File: config.mk
export PLATFORM = asap7
export DESIGN_NAME = ram_arbiter_flat
export DESIGN_NICKNAME = d
export VERILOG_FILES = /design/src/rtl/yd_pkg.sv /design/src/rtl/ram_arbiter_if.sv /design/src/rtl/ram_arbiter_rr_pick2.sv /design/src/rtl/ram_arbiter.sv /design/src/flat_wrapper.sv
export SDC_FILE = /design/constraint.sdc
export NUM_CORES = 1
export LEC_CHECK = 0
export BUFFER_PORTS_ARGS = -buffer_cell BUFx2_ASAP7_75t_R
export CAP_MARGIN = 20
export CORE_MARGIN = 1
export CORE_UTILIZATION = 32
export CORNER = TC
export DETAILED_ROUTE_END_ITERATION = 10
export PLACE_DENSITY = 0.87
export SLEW_MARGIN = 20
export SYNTH_ARGS = -nofsm -noshare
export SYNTH_HDL_FRONTEND = slang
export SYNTH_SLANG_ARGS = --single-unit
export TNS_END_PERCENT = 50
File: constraint.sdc
# times in ps, capacitances in fF
create_clock -name clk -period 223 [get_ports clk]
set_input_delay 22.3 -clock clk [delete_from_list [all_inputs] [get_ports clk]]
set_output_delay 22.3 -clock clk [all_outputs]
set_load 10 [all_outputs]
File: src/rtl/yd_pkg.sv
`default_nettype none
// +----------------------------------------------------------------------------+
// | Package     : yd_pkg                                                       |
// | Description : Shared defaults and lock-FSM state type for ram_arbiter.     |
// | Revision    : 1.0                                                          |
// +----------------------------------------------------------------------------+
package yd_pkg;

    localparam int DEF_DW     = 16;
    localparam int DEF_RAM_AW = 7;

    typedef enum logic [1:0] {
        IDLE = 2'd0,
        OWN0 = 2'd1,
        OWN1 = 2'd2
    } arb_state_t;

endpackage : yd_pkg
`default_nettype wire

File: src/rtl/ram_arbiter_if.sv
`default_nettype none
// +----------------------------------------------------------------------------+
// | Interface   : ram_arbiter_if                                               |
// | Description : Requester ports and RAM macro port of the two-way arbiter.   |
// | Revision    : 1.0                                                          |
// +----------------------------------------------------------------------------+
interface ram_arbiter_if #(
    parameter int DW     = yd_pkg::DEF_DW,
    parameter int RAM_AW = yd_pkg::DEF_RAM_AW
);
    logic              req0;
    logic              we0;
    logic [RAM_AW-1:0] addr0;
    logic [DW-1:0]     wdata0;
    logic              lock0;
    logic              req1;
    logic              we1;
    logic [RAM_AW-1:0] addr1;
    logic [DW-1:0]     wdata1;
    logic              lock1;
    logic              gnt0;
    logic              gnt1;
    logic              rvalid0;
    logic              rvalid1;
    logic [DW-1:0]     rdata;
    logic              ram_en;
    logic              ram_we;
    logic [RAM_AW-1:0] ram_addr;
    logic [DW-1:0]     ram_wdata;
    logic [DW-1:0]     ram_rdata;

    // Arbiter side
    modport slave (
        input  req0, we0, addr0, wdata0, lock0,
        input  req1, we1, addr1, wdata1, lock1,
        input  ram_rdata,
        output gnt0, gnt1, rvalid0, rvalid1, rdata,
        output ram_en, ram_we, ram_addr, ram_wdata
    );

    // Requesters plus RAM macro side
    modport master (
        output req0, we0, addr0, wdata0, lock0,
        output req1, we1, addr1, wdata1, lock1,
        output ram_rdata,
        input  gnt0, gnt1, rvalid0, rvalid1, rdata,
        input  ram_en, ram_we, ram_addr, ram_wdata
    );

endinterface : ram_arbiter_if
`default_nettype wire

File: src/rtl/ram_arbiter_rr_pick2.sv
`default_nettype none
// +----------------------------------------------------------------------------+
// | Module      : rr_pick2                                                     |
// | Description : Combinational two-way round-robin selector with force mask.  |
// | Revision    : 1.0                                                          |
// +----------------------------------------------------------------------------+
module rr_pick2 (
    input  wire logic [1:0] req,
    input  wire logic       last,
    input  wire logic [1:0] force_sel,
    output logic      [1:0] gnt
);

    always_comb begin
        gnt = 2'b00;
        // A non-zero force mask restricts eligibility to the owning port
        if (force_sel != 2'b00) begin
            gnt = req & force_sel;
        end else if (req == 2'b11) begin
            gnt = last ? 2'b01 : 2'b10;
        end else begin
            gnt = req;
        end
    end

endmodule : rr_pick2
`default_nettype wire

File: src/rtl/ram_arbiter.sv
`default_nettype none
// +----------------------------------------------------------------------------+
// | Module      : ram_arbiter                                                  |
// | Description : Round-robin arbiter sharing a single-port sync RAM between   |
// |               two masters. Define RAM_ARB_LOCK_EN for locked sequences.    |
// | Revision    : 1.0                                                          |
// +----------------------------------------------------------------------------+
module ram_arbiter
    import yd_pkg::*;
#(
    parameter int DW     = DEF_DW,
    parameter int RAM_AW = DEF_RAM_AW
) (
    input  wire logic    clk,
    input  wire logic    rst,
    ram_arbiter_if.slave bus
);

    logic              r_last;
    logic              r_rd_pend;
    logic              r_rd_own;
    logic [1:0]        w_req;
    logic [1:0]        w_force;
    logic [1:0]        w_pick;
    logic [1:0]        w_gnt;
    logic              w_en;
    logic              w_we;
    logic [RAM_AW-1:0] w_addr;
    logic [DW-1:0]     w_wdata;

    assign w_req = {bus.req1, bus.req0};

`ifdef RAM_ARB_LOCK_EN
    arb_state_t r_state;
    arb_state_t w_state_nxt;

    always_ff @(posedge clk or negedge rst) begin
        if (!rst) begin
            r_state <= IDLE;
        end else begin
            r_state <= w_state_nxt;
        end
    end

    always_comb begin
        w_state_nxt = r_state;
        w_force     = 2'b00;
        case (r_state)
            IDLE: begin
                if (w_gnt[0] && bus.lock0) begin
                    w_state_nxt = OWN0;
                end else if (w_gnt[1] && bus.lock1) begin
                    w_state_nxt = OWN1;
                end
            end
            OWN0: begin
                w_force = 2'b01;
                if (!bus.req0 || (w_gnt[0] && !bus.lock0)) begin
                    w_state_nxt = IDLE;
                end
            end
            OWN1: begin
                w_force = 2'b10;
                if (!bus.req1 || (w_gnt[1] && !bus.lock1)) begin
                    w_state_nxt = IDLE;
                end
            end
            default: w_state_nxt = IDLE;
        endcase
    end
`else
    logic w_unused_lock;
    assign w_unused_lock = bus.lock0 | bus.lock1;
    assign w_force       = 2'b00;
`endif

    rr_pick2 u_pick (
        .req       (w_req),
        .last      (r_last),
        .force_sel (w_force),
        .gnt       (w_pick)
    );

    // Reset must silence the combinational grant path as well as the registers
    assign w_gnt = rst ? w_pick : 2'b00;

    always_comb begin
        w_en    = 1'b0;
        w_we    = 1'b0;
        w_addr  = '0;
        w_wdata = '0;
        if (w_gnt[0]) begin
            w_en    = 1'b1;
            w_we    = bus.we0;
            w_addr  = bus.addr0;
            w_wdata = bus.wdata0;
        end else if (w_gnt[1]) begin
            w_en    = 1'b1;
            w_we    = bus.we1;
            w_addr  = bus.addr1;
            w_wdata = bus.wdata1;
        end
    end

    always_ff @(posedge clk or negedge rst) begin
        if (!rst) begin
            r_last    <= 1'b1;
            r_rd_pend <= 1'b0;
            r_rd_own  <= 1'b0;
        end else begin
            if (w_en) begin
                r_last <= w_gnt[1];
            end
            r_rd_pend <= w_en & ~w_we;
            r_rd_own  <= w_gnt[1];
        end
    end

    assign bus.gnt0      = w_gnt[0];
    assign bus.gnt1      = w_gnt[1];
    assign bus.ram_en    = w_en;
    assign bus.ram_we    = w_we;
    assign bus.ram_addr  = w_addr;
    assign bus.ram_wdata = w_wdata;
    assign bus.rvalid0   = r_rd_pend & ~r_rd_own;
    assign bus.rvalid1   = r_rd_pend &  r_rd_own;
    assign bus.rdata     = rst ? bus.ram_rdata : '0;

endmodule : ram_arbiter
`default_nettype wire

File: src/flat_wrapper.sv
// flat-port wrapper written by rule: the top's interface ports become plain ports
module ram_arbiter_flat import yd_pkg::*;
#(
    parameter int DW     = DEF_DW,
    parameter int RAM_AW = DEF_RAM_AW
)
  (clk, rst, bus_req0, bus_we0, bus_addr0, bus_wdata0, bus_lock0, bus_req1, bus_we1, bus_addr1, bus_wdata1, bus_lock1, bus_ram_rdata, bus_gnt0, bus_gnt1, bus_rvalid0, bus_rvalid1, bus_rdata, bus_ram_en, bus_ram_we, bus_ram_addr, bus_ram_wdata);
  ram_arbiter_if #(.DW(DW), .RAM_AW(RAM_AW)) bus_i ();
  input  wire logic clk;
  input  wire logic rst;
  input wire logic [$bits(bus_i.req0)-1:0] bus_req0;
  input wire logic [$bits(bus_i.we0)-1:0] bus_we0;
  input wire logic [$bits(bus_i.addr0)-1:0] bus_addr0;
  input wire logic [$bits(bus_i.wdata0)-1:0] bus_wdata0;
  input wire logic [$bits(bus_i.lock0)-1:0] bus_lock0;
  input wire logic [$bits(bus_i.req1)-1:0] bus_req1;
  input wire logic [$bits(bus_i.we1)-1:0] bus_we1;
  input wire logic [$bits(bus_i.addr1)-1:0] bus_addr1;
  input wire logic [$bits(bus_i.wdata1)-1:0] bus_wdata1;
  input wire logic [$bits(bus_i.lock1)-1:0] bus_lock1;
  input wire logic [$bits(bus_i.ram_rdata)-1:0] bus_ram_rdata;
  output wire logic [$bits(bus_i.gnt0)-1:0] bus_gnt0;
  output wire logic [$bits(bus_i.gnt1)-1:0] bus_gnt1;
  output wire logic [$bits(bus_i.rvalid0)-1:0] bus_rvalid0;
  output wire logic [$bits(bus_i.rvalid1)-1:0] bus_rvalid1;
  output wire logic [$bits(bus_i.rdata)-1:0] bus_rdata;
  output wire logic [$bits(bus_i.ram_en)-1:0] bus_ram_en;
  output wire logic [$bits(bus_i.ram_we)-1:0] bus_ram_we;
  output wire logic [$bits(bus_i.ram_addr)-1:0] bus_ram_addr;
  output wire logic [$bits(bus_i.ram_wdata)-1:0] bus_ram_wdata;
  assign bus_i.req0 = bus_req0;
  assign bus_i.we0 = bus_we0;
  assign bus_i.addr0 = bus_addr0;
  assign bus_i.wdata0 = bus_wdata0;
  assign bus_i.lock0 = bus_lock0;
  assign bus_i.req1 = bus_req1;
  assign bus_i.we1 = bus_we1;
  assign bus_i.addr1 = bus_addr1;
  assign bus_i.wdata1 = bus_wdata1;
  assign bus_i.lock1 = bus_lock1;
  assign bus_i.ram_rdata = bus_ram_rdata;
  assign bus_gnt0 = bus_i.gnt0;
  assign bus_gnt1 = bus_i.gnt1;
  assign bus_rvalid0 = bus_i.rvalid0;
  assign bus_rvalid1 = bus_i.rvalid1;
  assign bus_rdata = bus_i.rdata;
  assign bus_ram_en = bus_i.ram_en;
  assign bus_ram_we = bus_i.ram_we;
  assign bus_ram_addr = bus_i.ram_addr;
  assign bus_ram_wdata = bus_i.ram_wdata;
  ram_arbiter #(.DW(DW), .RAM_AW(RAM_AW)) u_core (.clk(clk), .rst(rst), .bus(bus_i));
endmodule
Word-level counts from Yosys, hierarchy flattened
Index checks and enable logic that the tools add are counted.
{ "totals": {"regBits": 3, "in_bits": 70, "elab_cells": 21} }
{ "op_classes": {"eq_ne": 1, "n_mux": 12, "bitwise_logic": 5} }
{ "ops": {"columns": ["cell", "n"], "rows": [
  ["$mux 16", 3],
  ["$mux 7", 2],
  ["$mux 2", 3],
  ["$mux 1", 4],
  ["$and 1x1->1", 3],
  ["$eq 2x2->1 const B", 1],
  ["$not 1->1", 2]
]} }

Logic depth before layout (Yosys ltp)
Gate-level depths: netlist of the first run.
{ "logic_depth": {"depth_word": 7, "depth_mapped": 4, "ltp_nobuf": 3} }

Cells and area by module
Synthesis of the first run repeated with hierarchy kept, for this count alone.
{ "hier_totals": {"hier_cells": 100, "area_unflattened_um2": 13.618} }
{ "modules_own_cells": {"columns": ["mod", "instances", "cells_each", "area_each_um2", "seq_area_each_um2"], "rows": [
  ["ram_arbiter", 1, 95, 13.122, 1.137],
  ["rr_pick2", 1, 5, 0.496, 0.000]
]} }

Worst setup path after synthesis of the first run
No wires, ideal clock.
{ "synth_timing": {"path_kind": "register -> output", "startpoint": "register u_core.r_last", "endpoint": "output bus_ram_addr[0]", "arrival_ps": 209.6, "setup_slack_ps": -8.9, "stages_incl_launch_ff": 5, "n_path_buf": 1, "cell_sequence": "DFFASRHQNx1 > NAND2x1 > AND2x2 > BUFx6f > AO32x1"} }
{ "synth_via": {"elab_chain_len": 5} }
{ "synth_lines": {"columns": ["item", "line_no", "source"], "rows": [
  ["from (decl)", "ram_arbiter.sv:19", "logic r_last;"],
  ["from (signal assigned)", "ram_arbiter.sv:112", "r_last <= w_gnt[1];"],
  ["$mux 2 (*)", "ram_arbiter_rr_pick2.sv:20", "gnt = last ? 2'b01 : 2'b10;"],
  ["$mux 2 (*)", "ram_arbiter_rr_pick2.sv:19", "end else if (req == 2'b11) begin"],
  ["$mux 2 (*)", "ram_arbiter.sv:85", "assign w_gnt = rst ? w_pick : 2'b00;"],
  ["$mux 7", "ram_arbiter.sv:97", "end else if (w_gnt[1]) begin"],
  ["$mux 7 (*)", "ram_arbiter.sv:92", "if (w_gnt[0]) begin"],
  ["to (decl)", "flat_wrapper.sv:29", "output wire logic [$bits(bus_i.ram_addr)-1:0] bus_ram_addr;"]
]} }
Mark *: on every way between the ends. The rest lies on a longest branch, timed or not.

Final worst setup path of the first run
Same ends and word-level chain as after synthesis.

==> qor.txt, run 1 <==
Post-synth cell types = 15
Critical Path Start = u_core.r_last$_DFFE_PN1P_
Routed WL = 445 um
Wirelength per Cell = 1.738 um
M4 wire length = 54 um
Chip width = 7.606 um
Most frequent cells in the layout = 90 x BUFx2, 42 x AND2x2, 29 x BUFx6f
Fin. Hold Viols = 0
FF+latch count, synth = 3
DR iter-0 viols = 37
Yosys top cell by area = AND2x2
FF-to-FF setup slack = 41 ps
Leakage = 0.02356 uW
Worst Setup EP = bus_ram_addr[0]
Clock-pin slew of the registers on the worst-case setup and hold paths = 11 ps
Maxcap violations = 0
ANT nets after route = 0
First-pass GRT wire length = 674 um
Reg2reg start = u_core.r_last$_DFFE_PN1P_
Post-DP Area = 19.09 um^2
Latest clock arrival within the worst-skew pair = 35 ps
Sequential area share after synthesis = 11.30%
Worst hold-check path type = input port to async pin
Final setup viols = 26
Reg2reg end = u_core.r_rd_pend$_DFF_PN0_
Unrepaired setup endpoints after global routing = true
Die area = 57.85 um^2
Commonest non-fill, non-tap cell in the layout = BUFx2
Worst endpoint required time = 201 ps
Worst slew pin tran = 52.51 ps
M2 WL = 116 um
Critical Path Sink Type = output port
Die H = 7.606 um
Yosys warns = 1
Num Clock Sinks = 3
Fmax = 3.986 GHz
Share of cells above drive strength 1 = 85.19%
Failing checks = setup timing
Vias in the first global route = 1474
Crit path kind = register to output port
Finished Cell Area = 22.28 um^2
Critical path arrival = 229 ps
Top cell type's share of synthesized area = 38.26%
I/O Buffers = 112
Power Dens Cells = 9830 mW/mm^2
Slew HR = 83.59%
Tcrit/Tclk final = 112.5%
IO Pins = 115
Post-route DRC = 0
Area growth from synthesis to layout = 121.5%
Cell Rows = 20
Initial Utilization = 33.49%
Final Max Slew Viols = 0
H-Tree Depth = 1
Overflow after GRT = 0
Main area contributors after synthesis = AND2x2 38%, AO32x1 23%, DFFASRHQNx1 11%
Period minus WS final = 250.9 ps
Total CTS buffers = 3
Status = finished, violations left
Post-DR vias/cell = 5.895
Diode count = 0
Largest net degree at the start of global routing = 41
Finished Layout Cells = 256
Clock Tree Root = BUFx2
Hold-fix buffers, CTS = 0
Placer Congestion = 0.5020
Core area = 30.03 um^2
CTS tree = built
Post-DP HPWL = 337.4 um
Critical path launch point type = register
VDD IR max = 5.404 mV
Max Root-Sink Buffers = 2
Syn Area/Cell = 0.1048 um^2
Clock skew = 1.844 ps
Initial DRT Pass Iterations = 4
M3 Wirelength = 210 um
Fin worst setup slack = -27.87 ps
GR Util All Layers = 9.212%
DR vias = 1509
Setup TNS = -630.9 ps
Nets@finish = 287
R2R depth = 4
Placed insts = 244
Post-synth design cell area = 10.06 um^2
Cell count after synthesis = 96
CP Max Fanout = 10
-- cells by family after synthesis --
kind of cell    Yosys count  synth area share (%)
compound gates           28                 32.90
buf+inv                  15                 12.75
flops                     3                 11.30
other cells               1                0.4348
simple gates             49                 42.61
-- metal layers --
layer	part of all wire [%]	track usage, %
M2	26	14.78
M5	14	7.278
M6	0	0
M3	47	18.24
M7	0	0
M4	12	5.417
-- per-stage QoR --
stage	setup WS, ps	utilization (%)	power (uW)	hold WS [ps]
2_1_floorplan	-8.938	-	122.2	-4.368
3_3_place_gp	-12.46	63.54	160.7	41.26
3_5_place_dp	-15.39	63.54	161.5	41.88
4_1_cts	-25.92	73.20	216.6	3.531
5_1_grt	-35.97	74.17	225.6	4.814
6_report	-27.87	74.17	219.0	4.987
-- area by class of cell --
cell class | count | area, um^2
Clock buffer | 4 | 0.2916
Multi-Input combinational cell | 80 | 8.048
Inverter | 4 | 0.1895
Sequential cell | 3 | 1.137
Timing Repair Buffer | 122 | 11.31
Fill cell | 151 | 7.757
Tie cell | 3 | 0.1312
Tap cell | 40 | 1.166
-- critical path, cell delays in order (launching register included) --
cell	delay (ps)
DFFASRHQNx1	67
NAND2x1	23
AND2x4	25
BUFx6f	20
AO32x1	29
BUFx6f	25
-- flip-flops by register name (all words and copies together), names as in the netlist --
| name | flops |
|---|---|
| u_core.r_last | 1 |
| u_core.r_rd_own | 1 |
| u_core.r_rd_pend | 1 |
-- cell usage after synthesis --
library cell and n:
OR2x2 1, AND3x1 2, INVx1 3, BUFx6f 4, OA21x2 2, DFFASRHQNx1 3, TIEHIx1 1, AND2x2 44
BUFx2 7, AO32x1 20, INVx2 1, AO32x2 5, NAND2x1 1, NOR2x1 1, AOI21x1 1
-- worst min path at each step --
stage | from | to | slack, ps | depth (start not counted)
after floorplan | rst | u_core.r_last$_DFFE_PN1P_ | -4 | 0
after global placement | rst | u_core.r_rd_pend$_DFF_PN0_ | 41 | 2
after detailed placement | rst | u_core.r_rd_own$_DFF_PN0_ | 42 | 2
after CTS | rst | u_core.r_rd_own$_DFF_PN0_ | 4 | 2
after global routing | rst | u_core.r_rd_own$_DFF_PN0_ | 5 | 2
final | rst | u_core.r_rd_own$_DFF_PN0_ | 5 | 2
-- where the power goes --
group          switching [uW]  internal (uW)  total, uW  leakage (uW)
sequential               1.60           14.1       15.7      0.000487
combinational            97.9           78.3        176        0.0228
clock                    9.26           17.9       27.1      0.000273
total                     109            110        219        0.0236
-- timing repair --
item,4_1_cts,5_1_grt
endpoints found under the setup margin,25,26
pin swaps,27,5
gates cloned,3,0
resized for setup,79,3
setup buffers,4,1
(Power assumes the default switching activity.)
==> run 2: changes to the inputs <==
==> constraint.sdc (replaced) <==
# times in ps, capacitances in fF
create_clock -name clk -period 280 [get_ports clk]
set_input_delay 28 -clock clk [delete_from_list [all_inputs] [get_ports clk]]
set_output_delay 28 -clock clk [all_outputs]
set_load 10 [all_outputs]
==> run 2 against run 1 <==
The flow now finishes without violations. Register-to-register slack improved by 49 ps. Die area unchanged. Hold slack improved by 11 ps. Largest cell class unchanged. Largest power group unchanged. Highest routed layer unchanged.
==> qor.txt, run 2 (synthesis results as in run 1) <==
Reg2reg start = u_core.r_last$_DFFE_PN1P_
Sequential Area = 1.137 um^2 (unchanged)
Status = finished clean
CTS tree = built
ANT nets after route = 0 (unchanged)
CP Max Fanout = 25 (+15)
CP delay by family, top = flip-flops
Fin. Hold Viols = 0 (unchanged)
First-pass GRT wire length = 589 um (-13%)
Share of cells above drive strength 1 = 83.50% (-1.7 points)
Overflow after GRT = 0 (unchanged)
IO Pins = 115 (unchanged)
Nets@finish = 277 (-3.5%)
Worst slew pin tran = 84.33 ps (+31.83 ps)
Placed insts = 240 (-1.6%)
VDD IR max = 4.181 mV (-23%)
Die H = 7.606 um (unchanged)
Initial Utilization = 33.49% (unchanged)
Commonest non-fill, non-tap cell in the layout = BUFx2
Finished Layout Cells = 246 (-3.9%)
Finished Cell Area = 19.16 um^2 (-14%)
Critical Path Sink Type = output port
FF-to-FF setup slack = 90 ps (+49 ps)
Core area = 30.03 um^2 (unchanged)
R2R depth = 3 (-1)
Setup TNS = 0 ps (+630.9 ps)
Largest regs = u_core.r_last x1, u_core.r_rd_own x1, u_core.r_rd_pend x1
DR vias = 1392 (-7.8%)
Fmax = 3.674 GHz
DR iter-0 viols = 50 (+35%)
CP Buf/Inv Count = 1 (-1)
Post-DP Area = 18.53 um^2 (-2.9%)
Largest net degree at the start of global routing = 75 (+83%)
Placer Congestion = 0.5401 (+7.6%)
Tcrit/Tclk final = 97.21%
Critical path launch point type = register
Period minus WS final = 272.2 ps
# fillers = 178 (+18%)
Hold-fix buffers, CTS = 0 (unchanged)
Initial DRT Pass Iterations = 3 (-1)
Die area = 57.85 um^2 (unchanged)
Chip width = 7.606 um (unchanged)
Clock Tree Root = BUFx2
Worst endpoint required time = 252 ps (+51 ps)
Routed WL = 389 um (-13%)
Post-DP HPWL = 312.5 um (-7.4%)
I/O Buffers = 112 (unchanged)
Vias in the first global route = 1391 (-5.6%)
Slew HR = 73.65% (-9.9 points)
H-Tree Depth = 1 (unchanged)
Largest stage delay, worst path = 71 ps (+3 ps)
GR Util All Layers = 7.761% (-1.5 points)
Wirelength per Cell = 1.581 um (-9.0%)
Cell Rows = 20 (unchanged)
Area growth from synthesis to layout = 90.44%
Post-DR vias/cell = 5.659 (-4.0%)
Final setup viols = 0 (-100%)
Post-route DRC = 0 (unchanged)
Unrepaired setup endpoints after global routing = false
Crit path kind = register to output port
Total CTS buffers = 3 (unchanged)
Latest clock arrival within the worst-skew pair = 34 ps (about the same)
Worst hold-check path type = input port to async pin
Reg2reg end = u_core.r_rd_pend$_DFF_PN0_
Post-place setup slack = 21.05 ps (+36.44 ps)
Maxcap violations = 0 (unchanged)
CP cell instances = NAND2x1 -> AND2x4 -> AO32x1 -> BUFx2
Fin worst setup slack = 7.819 ps (+35.69 ps)
Multi-input gate area = 7.757 um^2 (-3.6%)
CP max stage cell = DFFASRHQNx1
Most frequent cells in the layout = 110 x BUFx2, 43 x AND2x2, 20 x AO32x1
Max Root-Sink Buffers = 2 (unchanged)
Power Dens Cells = 7739 mW/mm^2 (-21%)
Clock skew = 1.158 ps (-0.6864 ps)
Leakage = 0.01706 uW (-28%)
Diode count = 0 (unchanged)
Final Max Slew Viols = 0 (unchanged)
Critical path arrival = 244 ps (+16 ps)
Num Clock Sinks = 3 (unchanged)
Clock-pin slew of the registers on the worst-case setup and hold paths = 9 ps (-2 ps)
-- run 2: changes by cell type in the layout (fill, tap and decap cells not counted), moves of 2 or more --
cell | before | now
AO32x1 | 18 | 20
AO32x2 | 7 | 5
BUFx2 | 90 | 110
BUFx3 | 5 | 7
BUFx6f | 29 | 1
OA21x2 | 5 | 3
-- run 2: how the worst max path moves through the flow --
| stage | startpoint | end | cells past startpoint |
|---|---|---|---|
| 2_1_floorplan | u_core.r_last$_DFFE_PN1P_ | bus_ram_addr[0] | 4 |
| 3_3_place_gp | u_core.r_last$_DFFE_PN1P_ | bus_ram_addr[3] | 4 |
| 3_5_place_dp | u_core.r_last$_DFFE_PN1P_ | bus_ram_addr[3] | 4 |
| 4_1_cts | u_core.r_last$_DFFE_PN1P_ | bus_ram_addr[3] | 4 |
| 5_1_grt | u_core.r_last$_DFFE_PN1P_ | bus_ram_wdata[2] | 4 |
| 6_report | u_core.r_last$_DFFE_PN1P_ | bus_ram_wdata[1] | 4 |
-- run 2: area by class of cell --
class | count | area share [%]
Multi-Input combinational cell | 78 | 40.49
Sequential cell | 3 | 5.936
Clock buffer | 4 | 1.522
Tie cell | 3 | 0.6849
Timing Repair Buffer | 114 | 44.29
Inverter | 4 | 0.9893
Tap cell | 40 | 6.088
-- run 2: stage by stage --
step / power, uW / hold slack (ps) / utilization [%]
finish: 148.3 / 15.65 / 63.79
global route: 152.9 / 18.46 / 63.79
CTS: 148.1 / 16.82 / 63.50
detailed placement: 124.7 / 52.86 / 61.70
global placement: 124.3 / 52.60 / 61.70
floorplan: 97.13 / 1.332 / -
-- run 2: worst register-to-register path, delay by kind of cell (launching register included) --
kind	cells	stage delay [ps]
flip-flops	1	71
AND/OR/NAND/NOR	2	65
AO/OA/AOI/OAI	1	35
-- run 2: power by group --
part	total (uW)	leakage [uW]	switching [uW]	internal, uW
combinational	115	0.0163	71.9	43.0
sequential	12.8	0.000487	1.55	11.3
clock	20.5	0.000273	6.33	14.2
-- run 2: timing repair --
item,in CTS,in global routing
cloned,1,0
resized for setup,1,6
pin swaps,1,0
setup endpoints to repair,24,6
setup buffers,1,0
-- run 2: per-layer routing --
metal  up-vias  wire length (um)  GRT usage, %  part of all wire (%)
M6           0                 0             0                     0
M7           -                 0             0                     0
M1         570                 -             -                     -
M5           0                43         5.822                    11
M4          50                84         7.983                    22
M3         140               146         11.94                    38
M2         632               115         13.69                    30
